**src/rtl/game_timing_ctrl_pkg.sv**
```systemverilog
// Shared types and constants for the game timing controller.
package game_timing_pkg;

   typedef enum logic [1:0] {
      IDLE   = 2'd0,
      RUN    = 2'd1,
      OVER   = 2'd2,
      PAUSED = 2'd3
   } state_e;

   typedef logic [3:0] bcd_digit_t;

   localparam logic [15:0] BCD_MAX = 16'h9999;

endpackage

```
**src/rtl/game_timing_ctrl_chan_divider.sv**
```systemverilog
// One tick channel: counts base strobes and emits a registered one-cycle tick
// on the strobe where the count matches div.
module chan_divider #(
   parameter int DIV_W = 8
) (
   input  logic             clk,
   input  logic             reset,
   input  logic             clr,
   input  logic             strobe,
   input  logic [DIV_W-1:0] div,
   output logic             tick
);

   logic [DIV_W-1:0] cnt;

   // Lowering div below cnt lets cnt run on and wrap at 2^DIV_W.
   always_ff @(posedge clk) begin
      if (reset || clr) begin
         cnt  <= '0;
         tick <= 1'b0;
      end else begin
         tick <= 1'b0;
         if (strobe) begin
            if (cnt == div) begin
               cnt  <= '0;
               tick <= 1'b1;
            end else begin
               cnt <= cnt + DIV_W'(1);
            end
         end
      end
   end

endmodule

```
**src/rtl/game_timing_ctrl.sv**
```systemverilog
// Game timing controller: prescaler, game-state FSM, tick channels, BCD score.
// Define GAME_PAUSE_EN to add the pause input and the PAUSED state.
module game_timing_ctrl
   import game_timing_pkg::*;
#(
   parameter int PRESCALE = 16000,
   parameter int NCH      = 3,
   parameter int DIV_W    = 8
) (
   input  logic                 clk,
   input  logic                 reset,
   input  logic                 start,
   input  logic                 collide,
`ifdef GAME_PAUSE_EN
   input  logic                 pause,
`endif
   input  logic [NCH*DIV_W-1:0] div,
   output logic [NCH-1:0]       tick,
   output logic [1:0]           state,
   output logic [15:0]          score
);

   localparam int PW = (PRESCALE > 0) ? $clog2(PRESCALE + 1) : 1;
   localparam logic [PW-1:0] PS_LAST = PW'(PRESCALE);

   state_e        st;
   logic [PW-1:0] pcnt;
   logic          strobe;
   logic          clr;
   logic          pause_req;

   function automatic logic [15:0] bcd_inc_sat(input logic [15:0] s);
      logic [15:0] r;
      bcd_digit_t  d;
      logic        carry;
      r     = s;
      carry = (s != BCD_MAX);
      for (int i = 0; i < 4; i++) begin
         d = s[i*4 +: 4];
         if (carry) begin
            if (d == 4'd9) begin
               r[i*4 +: 4] = 4'd0;
            end else begin
               r[i*4 +: 4] = d + 4'd1;
               carry       = 1'b0;
            end
         end
      end
      return r;
   endfunction

`ifdef GAME_PAUSE_EN
   assign pause_req = pause;
`else
   assign pause_req = 1'b0;
`endif

   // A strobe only counts if the FSM stays in RUN, so no tick lands outside RUN.
   assign strobe = (st == RUN) && (pcnt == PS_LAST) && !collide && !pause_req;
   assign clr    = (st == IDLE) && start;
   assign state  = st;

   always_ff @(posedge clk) begin
      if (reset) begin
         st    <= IDLE;
         pcnt  <= '0;
         score <= '0;
      end else begin
         case (st)
            IDLE: begin
               if (start) begin
                  st    <= RUN;
                  pcnt  <= '0;
                  score <= '0;
               end
            end
            RUN: begin
               pcnt <= (pcnt == PS_LAST) ? '0 : pcnt + PW'(1);
               if (tick[0]) score <= bcd_inc_sat(score);
               if (collide) st <= OVER;
`ifdef GAME_PAUSE_EN
               else if (pause) st <= PAUSED;
`endif
            end
            OVER: begin
               if (start) st <= IDLE;
            end
`ifdef GAME_PAUSE_EN
            PAUSED: begin
               if (pause) st <= RUN;
            end
`endif
            default: st <= IDLE;
         endcase
      end
   end

   for (genvar i = 0; i < NCH; i++) begin : g_chan
      chan_divider #(.DIV_W(DIV_W)) u_chan (
         .clk    (clk),
         .reset  (reset),
         .clr    (clr),
         .strobe (strobe),
         .div    (div[i*DIV_W +: DIV_W]),
         .tick   (tick[i])
      );
   end

endmodule

```
**config.mk**
```make
export PLATFORM = ihp-sg13g2
export DESIGN_NAME = game_timing_ctrl
export DESIGN_NICKNAME = d
export VERILOG_FILES = /design/src/rtl/game_timing_ctrl_pkg.sv /design/src/rtl/game_timing_ctrl_chan_divider.sv /design/src/rtl/game_timing_ctrl.sv
export SDC_FILE = /design/constraint.sdc
export NUM_CORES = 1
export LEC_CHECK = 0
export BUFFER_PORTS_ARGS = -buffer_cell sg13g2_buf_2
export CORE_MARGIN = 18
export CORE_UTILIZATION = 45
export CTS_CLUSTER_SIZE = 6
export DETAILED_ROUTE_END_ITERATION = 8
export PLACE_DENSITY = 0.77
export SLEW_MARGIN = 10
export SYNTH_ARGS = -nofsm -noshare
export SYNTH_HDL_FRONTEND = slang
export SYNTH_SLANG_ARGS = --single-unit
```
**constraint.sdc**
```tcl
create_clock -name clk -period 2.67 [get_ports clk]
set_input_delay 0.534 -clock clk [delete_from_list [all_inputs] [get_ports clk]]
set_output_delay 0.534 -clock clk [all_outputs]
set_load 0.01 [all_outputs]
```
==> reports/results.tsv, run 1 <==
stage	metric	value	unit
logic_synthesis	Avg Cell Area, Syn	15.6	um^2
timing	Final setup viols	0	
power	Final Power	2030	uW
worst_setup_path	Setup CP Type	flip-flop to flip-flop	
timing	post-route setup slack	0.952	ns
timing	RSZ-0062 raised after global routing	no	
finish	nets	556	
floorplanning	die height	157	um
floorplanning	Core Region	0.0141	mm^2
floorplanning	# IOs	49	
outcome	violated checks	fanout limit	
timing	period utilization	64.3	%
cts	H-tree Lvls	4	
logic_synthesis	XOR/XNOR Fraction of Synth Area	7.70	%
grt	Total GRT Usage	6.75	%
detailed_routing	Vias/cell	5.89	
timing	Slew Limit Fails	0	
grt	initial antenna violation count	0	
logic_synthesis	post-synthesis mux area share	1.65	%
floorplanning	n_taps	0	
logic_synthesis	Synth Register Bits	59	
power	combinational share of power	5.0	%
timing	Slew @ Worst Pin	0.391	ns
finish	Fillers	812	
power	Seq pwr share	59.5	%
floorplanning	Die X-Extent	157	um
worst_setup_path	Worst Setup End Kind	flip-flop	
flow_run	max-cap viol count	0	
finish	fin area	0.00758	mm^2
detailed_routing	First-pass DRT Iterations	4	
cts	Clock Path Buffers	2	
logic_synthesis	Compound-Gate Fraction of Synth Area	13.3	%
power	Switch Pwr	332	uW
cts	TritonCTS clock tree	done	
power	Cell Pwr Density	267	mW/mm^2
worst_setup_path	reg2reg start	pcnt[0]$_SDFFE_PP0P_	
worst_setup_path	FF-to-FF End	g_chan[1].u_chan.cnt[4]$_SDFFE_PP0P_	
detailed_routing	DRT Wirelength	11800	um
worst_setup_path	FF-to-FF setup slack	0.95	ns
grt	GRT overflow	0	
grt	vias in the first global route	3158	
floorplanning	die area	0.0247	mm^2
timing	setup TNS	0	ns
logic_synthesis	dominant cell type by area after synthesis	dfrbpq_1	
worst_setup_path	Worst Setup EP	g_chan[1].u_chan.cnt[4]$_SDFFE_PP0P_	
finish	Layout area overhead	14.9	%
timing	relative slew slack	84.4	%
worst_setup_path	Max Fanout on Critical Path	8	
timing	final hold vios	0	
floorplanning	row count	31	
finish	ANT cells	0	
logic_synthesis	Synth top area share	43.8	%
power	clock power share	35.4	%
cts	clock root cell	buf_4	
detailed_routing	per-cell routed wire length	22.2	um
logic_synthesis	largest family of logic cells by synthesized area	simple AND/OR/NAND/NOR gates	
finish	register area	0.00289	mm^2
logic_synthesis	sequential cell area fraction in the yosys report	43.8	%
worst_hold_path	Hold Crit Class	flip-flop to flip-flop	
placement	DP Area	0.00716	mm^2
cts	number of setup buffers added after CTS	0	
cts	Reg clk slew, reported paths	0.03	ns
finish	area of the multi-input gates	0.00321	mm^2
placement	pre-CTS setup slack	0.809	ns
cts	worst-skew pair later-pin latency	0.33	ns
cts	hold buffer count at cts	0	
grt	largest net degree at the start of global routing	17	
detailed_routing	via count	3130	
cts	cts repair resizes	0	
logic_synthesis	Distinct cells, synth	36	
logic_synthesis	Synth area leaders	dfrbpq_1 (44%), xnor2_1 (6.8%), nor2_1 (5.4%)	
logic_synthesis	Post-Syn Area	0.00660	mm^2
cts	clk sinks	59	
worst_setup_path	Critical Path Start Type	flip-flop	
logic_synthesis	YS warnings	1	
timing	max-fanout violation count	1	
timing	max frequency	0.582	GHz
worst_setup_path	CP Data Required Time	2.88	ns
detailed_routing	drc violations	0	
floorplanning	Starting Density	46.7	%
placement	IO buf count	48	
placement	Placed Cells	509	
grt	global-route wire length before repair	19200	um
placement	Post-DP HPWL	9070	um
finish	post-route non-filler standard cell count	531	
power	VDD IR max	6720	uV
detailed_routing	DR iter-0 viols	199	
placement	gpl congestion	0.515	
worst_setup_path	Worst Path Arrival	1.93	ns
detailed_routing	ANT nets after route	0	
worst_setup_path	r2r worst-path depth	8	
finish	share of layout cells above drive strength 1	14.5	%
outcome	status	finished, violations left	
worst_setup_path	Critical Path Start	pcnt[0]$_SDFFE_PP0P_	
power	Leak	0.437	uW
power	Pint	1700	uW
timing	minimum clock period	1.72	ns
cts	CTS Buf Count	17	
logic_synthesis	simple logic cell fraction of the synthesized area	25.9	%
logic_synthesis	Mapped Cells	424	
power	switch share	16.4	%
timing	Clock Skew	0.00415	ns
[cell usage after synthesis (all sizes together)]
cell and n:
a21o 1, a21oi 40, a221oi 1, a22oi 17
and2 11, and3 11, and4 6, buf 36
dfrbpq 59, dlygate4sd1 1, inv 16, mux2 6
nand2 9, nand2b 12, nand3 7, nand3b 5
nand4 20, nor2 55, nor2b 20, nor3 11
nor4 7, o21ai 33, or2 1, or3 2
or4 1, tiehi 1, xnor2 31, xor2 4
[logic make-up after synthesis]
group	Yosys count
AND/OR/NAND/NOR	178
AO/OA/AOI/OAI	92
flip-flops	59
buffers and inverters	53
XOR/XNOR	35
multiplexers	6
other	1
[layout by cell type (no fill, tap or decap), types with 17 or more instances in the layout]
cell type  netlist  routed
buf_2            5      48
nor2b_1         20      20
dfrbpq_1        59      59
inv_1           16      21
xnor2_1         31      31
o21ai_1         33      33
a22oi_1         17      17
nand4_1         20      20
a21oi_1         39      39
nor2_1          49      49
tiehi            1      59
[power by group through the flow]
| stage | Clock, uW | Sequential [uW] | Combinational (uW) |
|---|---|---|---|
| finish | 718 | 1210 | 102 |
| global route | 776 | 1210 | 114 |
| CTS | 730 | 1210 | 100 |
| detailed placement | 0 | 1220 | 99.7 |
| global placement | 0 | 1220 | 97.8 |
| floorplan | 0 | 1220 | 76.4 |
[through the flow]
step	utilization (%)	hold slack, ns
finish	53.7	0.327
CTS	53.7	0.330
global route	53.7	0.340
global placement	50.7	0.306
floorplan	-	0.287
detailed placement	50.7	0.320
[critical path, stage by stage (launching register included)]
cell	delay, ns
dfrbpq_1	0.23
nor4_2	0.15
nand4_1	0.20
nor4_2	0.37
buf_1	0.22
buf_1	0.18
o21ai_1	0.08
a22oi_1	0.11
nor2_1	0.04
[state kept, by name (all words and copies together) (netlist names)]
signal              flops
g_chan.u_chan.cnt      24
pcnt                   14
g_chan.u_chan.tick      3
state                   2
score                  16
[metal layers]
metal   wire [um]  global-route usage [%]  up-vias
Metal1          -                       -     1658
Metal2       6270                    16.8     1392
Metal3       5080                    10.4       80
Metal4        451                   0.483        0
Metal5          0                       0        -
[final cells by class]
type,instances,area share (%)
tie,59,5.65
inverter,16,1.15
clock inverter,5,0.359
timing repair buffer,64,7.27
clock buffer,17,5.17
multi-input combinational,311,42.3
sequential,59,38.1
[worst min path at each step]
stage	end	cells after the start	from	slack [ns]
after floorplan	pcnt[11]$_SDFFE_PP0P_	2	pcnt[11]$_SDFFE_PP0P_	0.29
after global placement	pcnt[11]$_SDFFE_PP0P_	2	pcnt[11]$_SDFFE_PP0P_	0.31
after detailed placement	pcnt[13]$_SDFFE_PP0P_	2	pcnt[13]$_SDFFE_PP0P_	0.32
after CTS	pcnt[13]$_SDFFE_PP0P_	2	pcnt[13]$_SDFFE_PP0P_	0.33
after global routing	score[11]$_SDFFE_PP0P_	2	reset	0.34
final	pcnt[13]$_SDFFE_PP0P_	2	pcnt[13]$_SDFFE_PP0P_	0.33
Note: power is estimated with default switching activity, not from simulation.
==> inputs of run 2 (changes only) <==
--- a/config.mk
+++ b/config.mk
@@ -5,12 +5,13 @@
 export SDC_FILE = /design/constraint.sdc
 export NUM_CORES = 1
 export LEC_CHECK = 0
+export ABC_AREA = 1
 export BUFFER_PORTS_ARGS = -buffer_cell sg13g2_buf_2
 export CORE_MARGIN = 18
 export CORE_UTILIZATION = 45
 export CTS_CLUSTER_SIZE = 6
 export DETAILED_ROUTE_END_ITERATION = 8
-export PLACE_DENSITY = 0.77
+export PLACE_DENSITY = 0.78
 export SLEW_MARGIN = 10
 export SYNTH_ARGS = -nofsm -noshare
 export SYNTH_HDL_FRONTEND = slang
==> constraint.sdc (replaced) <==
create_clock -name clk -period 1.7 [get_ports clk]
set_input_delay 0.34 -clock clk [delete_from_list [all_inputs] [get_ports clk]]
set_output_delay 0.34 -clock clk [all_outputs]
set_load 0.01 [all_outputs]
==> run 2 against run 1 <==
Effect of this change: the run still ends with fanout limit unresolved; utilization is 2.1 points higher; sequential share of layout area increased by 1.0 points; first-iteration DRC count is 12% higher; flip-flop and latch count unchanged; area after synthesis is 6.7% lower; final cell count up 2.4%; critical endpoint is now g_chan[2].u_chan.cnt[2]$_SDFFE_PP0P_.
==> reports/results.tsv, run 2 <==
stage	metric	value	unit	change
cts	Clock Path Buffers	2		unchanged
detailed_routing	DR iter-0 viols	223		+12%
placement	Post-DP HPWL	8630	um	-4.8%
logic_synthesis	Avg Cell Area, Syn	14.7	um^2	-5.6%
timing	setup TNS	0	ns	unchanged
power	Cell Pwr Density	441	mW/mm^2	+65%
worst_hold_path	hold endpoint	pcnt[13]$_SDFFE_PP0P_		
worst_hold_path	hold path start	reset		
floorplanning	row count	30		-3.2%
finish	nets	569		+2.3%
finish	area of the multi-input gates	0.00283	mm^2	-12%
detailed_routing	ANT nets after route	0		unchanged
cts	clk sinks	59		unchanged
floorplanning	Core Region	0.0132	mm^2	-6.3%
outcome	status	finished, violations left		
grt	initial antenna violation count	0		unchanged
detailed_routing	via count	2990		-4.5%
worst_setup_path	Setup CP Type	flip-flop to flip-flop		
timing	Clock Skew	0.00309	ns	-0.00106 ns
worst_setup_path	reg2reg start	state[0]$_SDFFE_PP0P_		
cts	H-tree Lvls	4		unchanged
timing	RSZ-0062 raised after global routing	no		
grt	largest net degree at the start of global routing	17		unchanged
placement	IO buf count	48		unchanged
logic_synthesis	Post-Syn Area	0.00616	mm^2	-6.7%
cts	Reg clk slew, reported paths	0.03	ns	about the same
detailed_routing	per-cell routed wire length	19.8	um	-11%
cts	hold buffer count at cts	0		unchanged
worst_setup_path	Critical Path Start Type	flip-flop		
timing	Slew @ Worst Pin	0.290	ns	-0.101 ns
logic_synthesis	Synth top area share	47.0	%	+3.1 points
detailed_routing	drc violations	0		unchanged
detailed_routing	First-pass DRT Iterations	5		+1
detailed_routing	Vias/cell	5.50		-6.8%
detailed_routing	max layer used	Metal4		
worst_setup_path	FF-to-FF End	g_chan[2].u_chan.cnt[2]$_SDFFE_PP0P_		
timing	period utilization	89.4	%	+25 points
cts	number of setup buffers added after CTS	0		unchanged
timing	max frequency	0.658	GHz	+13%
worst_setup_path	CP Data Required Time	1.90	ns	-0.98 ns
grt	GRT overflow	0		unchanged
logic_synthesis	dominant cell type by area after synthesis	dfrbpq_1		
floorplanning	Die X-Extent	153	um	-2.6%
flow_run	max-cap viol count	0		unchanged
detailed_routing	DR WL Metal3	4440	um	-13%
grt	Total GRT Usage	6.61	%	-0.15 points
cts	clock root cell	buf_4		
grt	vias in the first global route	2976		-5.8%
power	VDD IR max	15000	uV	+120%
finish	Post-Route Utilization	55.8	%	+2.1 points
outcome	violated checks	fanout limit		
finish	Largest regs	g_chan.u_chan.cnt: 24 flops, score: 16 flops, pcnt: 14 flops		
finish	Fillers	756		-6.9%
timing	Slew Limit Fails	0		unchanged
logic_synthesis	Primary FF master, synth	dfrbpq_1		
power	Leak	0.394	uW	-10%
finish	fin area	0.00738	mm^2	-2.7%
timing	max-fanout violation count	1		unchanged
cts	TritonCTS clock tree	done		
placement	DP Area	0.00696	mm^2	-2.9%
logic_synthesis	Mapped Cells	419		-1.2%
logic_synthesis	count leader, synth	dfrbpq_1		
worst_setup_path	Worst Path Arrival	1.72	ns	-0.21 ns
worst_setup_path	FF-to-FF setup slack	0.18	ns	-0.77 ns
worst_hold_path	Worst Hold Depth	2		unchanged
power	Final Power	3250	uW	+60%
finish	Largest Register	g_chan.u_chan.cnt		
finish	ANT cells	0		unchanged
finish	Layout area overhead	19.9	%	
logic_synthesis	Commonest cells post-synth	dfrbpq_1 (59), nor2_1 (52), nand2_1 (45)		
timing	Worst Hold Margin	0.191	ns	-0.136 ns
worst_setup_path	Max Fanout on Critical Path	7		-1
floorplanning	# IOs	49		unchanged
floorplanning	Starting Density	46.5	%	-0.20 points
timing	minimum clock period	1.52	ns	-0.198 ns
placement	gpl congestion	0.500		-3.0%
worst_setup_path	Worst Setup End Kind	flip-flop		
finish	max reg flops	24		unchanged
detailed_routing	DRT Wirelength	10800	um	-8.6%
worst_hold_path	Hold Crit Class	primary input to flip-flop		
timing	relative slew slack	88.4	%	+4.0 points
finish	most frequent cells in the layout	dfrbpq_1 (59), tiehi (59), nor2_1 (52), buf_2 (51), inv_1 (48)		
finish	register area	0.00289	mm^2	unchanged
floorplanning	die height	153	um	-2.6%
finish	share of layout cells above drive strength 1	18.2	%	+3.7 points
floorplanning	die area	0.0234	mm^2	-5.2%
detailed_routing	Metal4 wire length	461	um	+2.2%
timing	Final setup viols	0		unchanged
worst_setup_path	r2r worst-path depth	12		+4
cts	worst-skew pair later-pin latency	0.33	ns	about the same
logic_synthesis	YS warnings	1		unchanged
logic_synthesis	sequential cell area fraction in the yosys report	47.0	%	+3.1 points
logic_synthesis	Synth Register Bits	59		unchanged
logic_synthesis	Synth area leaders	dfrbpq_1 (47%), nor2_1 (6.1%), nand2_1 (5.3%)		
detailed_routing	DRT Metal2 WL	5890	um	-6.0%
logic_synthesis	Distinct cells, synth	32		-11%
cts	CTS Buf Count	17		unchanged
grt	global-route wire length before repair	17800	um	-6.8%
timing	final hold vios	0		unchanged
floorplanning	n_taps	0		unchanged
-- run 2: cell types whose count changed after synthesis, sizes merged, moves of 7 or more --
| cell | delta |
|---|---|
| nand2 | +41 |
| nand3 | +11 |
| nor3 | +21 |
| xnor2 | -15 |
| a22oi | -7 |
| buf | -23 |
| xor2 | +12 |
| and3 | -11 |
| inv | +35 |
| o21ai | -24 |
| nand4 | -10 |
-- run 2: layer usage --
layer	global-route usage [%]	vias up
Metal1	-	1611
Metal2	17.5	1291
Metal3	9.90	88
Metal4	0	0
Metal5	0	-
-- run 2: worst max-delay path: stages (launching register included) --
cell	delay (ns)
dfrbpq_1	0.25
inv_1	0.06
nor2_2	0.12
inv_2	0.10
nor2_1	0.07
inv_1	0.07
nor2_2	0.13
inv_2	0.11
buf_4	0.11
nor2b_1	0.13
and2_1	0.13
nor2_1	0.04
nor3_1	0.07
-- run 2: through the flow --
step / instances / worst slack [ns]
after global routing: 544 / 0.0228
after global placement: 522 / 0.188
after detailed placement: 522 / 0.185
after CTS: 544 / 0.184
after floorplan: 477 / 0.509
final: 544 / 0.180
-- run 2: worst max path at each step --
stage / start / end / slack [ns] / cells past startpoint
after floorplan: start / score[14]$_SDFFE_PP0P_ / 0.51 / 11
after global placement: start / score[14]$_SDFFE_PP0P_ / 0.19 / 11
after detailed placement: start / score[14]$_SDFFE_PP0P_ / 0.19 / 11
after CTS: state[0]$_SDFFE_PP0P_ / g_chan[2].u_chan.cnt[2]$_SDFFE_PP0P_ / 0.18 / 12
after global routing: state[0]$_SDFFE_PP0P_ / g_chan[2].u_chan.cnt[2]$_SDFFE_PP0P_ / 0.02 / 12
final: state[0]$_SDFFE_PP0P_ / g_chan[2].u_chan.cnt[2]$_SDFFE_PP0P_ / 0.18 / 12
-- run 2: layout make-up --
type | instances | area share [%]
tie | 59 | 5.80
sequential | 59 | 39.2
timing repair buffer | 58 | 7.06
clock buffer | 17 | 5.31
inverter | 51 | 3.96
multi-input combinational | 295 | 38.3
clock inverter | 5 | 0.369
-- run 2: timing repair --
action,CTS,global route
endpoints found under the hold margin,0,0
endpoints found under the setup margin,0,1
gates resized for setup,0,1
-- run 2: cells by family (layout without fill, tap and decap cells) --
kind of cell    Yosys count  count (layout)  synth area share [%]
compound gates           59              59                  9.40
simple gates            204             204                  29.0
flops                    59              59                  47.0
other cells               1              59                 0.118
xor+xnor                 32              32                  7.55
buf+inv                  64             131                  6.99
-- run 2: where the power goes --
group          internal, uW  switching, uW
logic                  74.1            138
clock network           717            404
registers              1900           14.3
==> inputs of run 3 (changes only) <==
==> constraint.sdc (replaced) <==
create_clock -name clk -period 1.4 [get_ports clk]
set_input_delay 0.28 -clock clk [delete_from_list [all_inputs] [get_ports clk]]
set_output_delay 0.28 -clock clk [all_outputs]
set_load 0.01 [all_outputs]
==> run 3 against run 2 <==
Effect of this change: the flow still finishes with violations (fanout limit); total power rose by 22%; first-iteration DRC count did not move; via count rose by 1.6%; combinational power rose by 30%; global-route usage rose by 0.23 points; flip-flop and latch count did not move; sequential power rose by 21%; cell area rose by 2.1%; utilization rose by 1.2 points; register-to-register slack got worse by 0.08 ns; largest power group unchanged.
==> reports/results.tsv, run 3 (synthesized netlist as in run 2, its figures left out) <==
stage	metric	value	unit	change
worst_setup_path	FF-to-FF setup slack	0.1	ns	-0.08 ns
finish	ANT cells	0		unchanged
grt	initial antenna violation count	0		unchanged
detailed_routing	per-cell routed wire length	19.9	um	+0.41%
timing	setup TNS	0	ns	unchanged
grt	GRT overflow	0		unchanged
finish	most frequent cells in the layout	tiehi (59), dfrbpq_1 (58), nor2_1 (51), buf_2 (51), inv_1 (48)		
timing	period utilization	92.9	%	+3.4 points
cts	H-tree Lvls	4		unchanged
finish	Largest Register	g_chan.u_chan.cnt		
power	clock power share	34.3	%	-0.2 points
power	Cell Pwr Density	526	mW/mm^2	+19%
timing	Final setup viols	0		unchanged
finish	max reg flops	24		unchanged
worst_hold_path	Hold Crit Class	primary input to flip-flop		
power	Switch Pwr	681	uW	+22%
worst_setup_path	Max Fanout on Critical Path	8		+1
power	Leak	0.383	uW	-2.7%
cts	Reg clk slew, reported paths	0.03	ns	about the same
cts	Clock Path Buffers	2		unchanged
power	Seq pwr share	58.8	%	-0.2 points
floorplanning	Starting Density	46.5	%	unchanged
placement	IO buf count	48		unchanged
grt	global-route wire length before repair	18400	um	+2.9%
timing	relative slew slack	91.6	%	+3.2 points
detailed_routing	via count	3039		+1.6%
placement	Post-DP HPWL	8830	um	+2.3%
grt	Total GRT Usage	6.83	%	+0.23 points
timing	final hold vios	0		unchanged
finish	share of layout cells above drive strength 1	18.5	%	+0.31 points
worst_setup_path	CP Data Required Time	1.61	ns	-0.29 ns
worst_setup_path	FF-to-FF End	g_chan[1].u_chan.cnt[7]$_SDFFE_PP0P_		
timing	RSZ-0062 raised after global routing	yes		
timing	Slew @ Worst Pin	0.210	ns	-0.0803 ns
floorplanning	n_taps	0		unchanged
floorplanning	Core Region	0.0132	mm^2	unchanged
floorplanning	row count	30		unchanged
floorplanning	die height	153	um	unchanged
worst_setup_path	r2r worst-path depth	8		-4
worst_setup_path	Setup CP Type	flip-flop to flip-flop		
floorplanning	Die X-Extent	153	um	unchanged
floorplanning	# IOs	49		unchanged
detailed_routing	DR iter-0 viols	223		unchanged
power	combinational share of power	7.0	%	+0.5 points
flow_run	max-cap viol count	0		unchanged
power	VDD IR max	9530	uV	-36%
timing	Clock Skew	0.00354	ns	+0.000445 ns
power	Pint	3280	uW	+22%
cts	TritonCTS clock tree	done		
timing	max-fanout violation count	1		unchanged
timing	max frequency	0.769	GHz	+17%
finish	Layout area overhead	22.4	%	
worst_setup_path	Worst Path Arrival	1.51	ns	-0.21 ns
cts	worst-skew pair later-pin latency	0.33	ns	about the same
floorplanning	die area	0.0234	mm^2	unchanged
worst_hold_path	hold endpoint	state[1]$_SDFFE_PP0P_		
timing	Slew Limit Fails	0		unchanged
grt	vias in the first global route	3044		+2.3%
power	switch share	17.2	%	+0.065 points
cts	CTS Buf Count	17		unchanged
placement	gpl congestion	0.502		+0.38%
finish	Largest regs	g_chan.u_chan.cnt: 24 flops, score: 16 flops, pcnt: 14 flops		
detailed_routing	DRT Wirelength	11200	um	+3.7%
detailed_routing	First-pass DRT Iterations	4		-1
cts	clk sinks	59		unchanged
timing	Worst Hold Margin	0.124	ns	-0.0670 ns
cts	clock root cell	buf_4		
finish	Fillers	754		-0.26%
finish	nets	587		+3.2%
worst_hold_path	hold path start	reset		
worst_hold_path	Worst Hold Depth	2		unchanged
grt	largest net degree at the start of global routing	17		unchanged
detailed_routing	Vias/cell	5.41		-1.6%
cts	hold buffer count at cts	0		unchanged
worst_setup_path	Critical Path Start Type	flip-flop		
finish	commonest non-fill, non-tap cell in the layout	tiehi		
worst_setup_path	Worst Setup End Kind	flip-flop		
timing	minimum clock period	1.30	ns	-0.220 ns
detailed_routing	ANT nets after route	0		unchanged
outcome	violated checks	fanout limit		
finish	Post-Route Utilization	57.0	%	+1.2 points
worst_setup_path	reg2reg start	pcnt[5]$_SDFFE_PP0P_		
detailed_routing	drc violations	0		unchanged
outcome	status	finished, violations left		
run 3: cell count changes in the layout (fill, tap and decap cells not counted):
cell	previous run	this run
dfrbpq_2	0	1
buf_4	2	3
inv_4	0	1
nor2b_2	2	4
buf_1	6	23
nor2_2	7	8
nor2_1	52	51
nor2b_1	12	10
dfrbpq_1	59	58
inv_2	8	7
run 3: worst max-delay path by stage:
stage                         start                                   end  slack (ns)  cells after the start
6_report       pcnt[5]$_SDFFE_PP0P_  g_chan[1].u_chan.cnt[7]$_SDFFE_PP0P_         0.1                      8
5_1_grt        pcnt[8]$_SDFFE_PP0P_  g_chan[0].u_chan.cnt[2]$_SDFFE_PP0P_       -0.03                     10
4_1_cts        pcnt[5]$_SDFFE_PP0P_  g_chan[1].u_chan.cnt[7]$_SDFFE_PP0P_        0.09                      8
3_5_place_dp                  start                score[12]$_SDFFE_PP0P_        0.04                     11
3_3_place_gp                  start                score[12]$_SDFFE_PP0P_        0.07                     11
2_1_floorplan                 start                score[14]$_SDFFE_PP0P_        0.27                     11
run 3: timing repair:
| item | 4_1_cts | 5_1_grt |
|---|---|---|
| setup endpoints to repair | 0 | 24 |
| setup buffers | 0 | 5 |
| gates resized for setup | 0 | 7 |
run 3: area by class of cell:
| class | instances | area (um^2) | area share (%) |
|---|---|---|---|
| repair buffers | 76 | 659 | 8.74 |
| inverters | 51 | 296 | 3.93 |
| multi-input cells | 295 | 2840 | 37.7 |
| flip-flops and latches | 59 | 2890 | 38.4 |
| tie cells | 59 | 428 | 5.68 |
| clock buffers | 17 | 392 | 5.20 |
| clock inverters | 5 | 27.2 | 0.361 |
run 3: power groups by stage:
stage,sequential (uW),clock [uW],combinational [uW]
after floorplan,2350,0,177
after global placement,2350,0,263
after detailed placement,2350,0,269
after CTS,2330,1390,270
after global routing,2330,1470,309
final,2330,1360,276
run 3: worst max-delay path, cell delays in order, from the launching register on:
cell      delay [ns]
dfrbpq_1        0.22
nor2_2          0.08
nand4_1         0.10
nand2b_2        0.14
nor2_2          0.15
buf_4           0.16
nand3_1         0.13
a21oi_1         0.09
nor2b_1         0.10
run 3: through the flow:
step	instance area, um^2	total power (uW)	worst slack [ns]	instances
3_5_place_dp	7050	2620	0.0368	535
6_report	7530	3960	0.0997	562
5_1_grt	7530	4110	-0.0332	562
2_1_floorplan	6580	2530	0.269	477
3_3_place_gp	7050	2610	0.0747	535
4_1_cts	7470	3980	0.0856	557
run 3: routing by layer:
metal	wire length, um	global-route usage (%)	vias to the layer above
Metal3	4430	9.57	99
Metal1	-	-	1656
Metal2	6310	18.8	1284
Metal5	0	0	-
Metal4	458	0.118	0
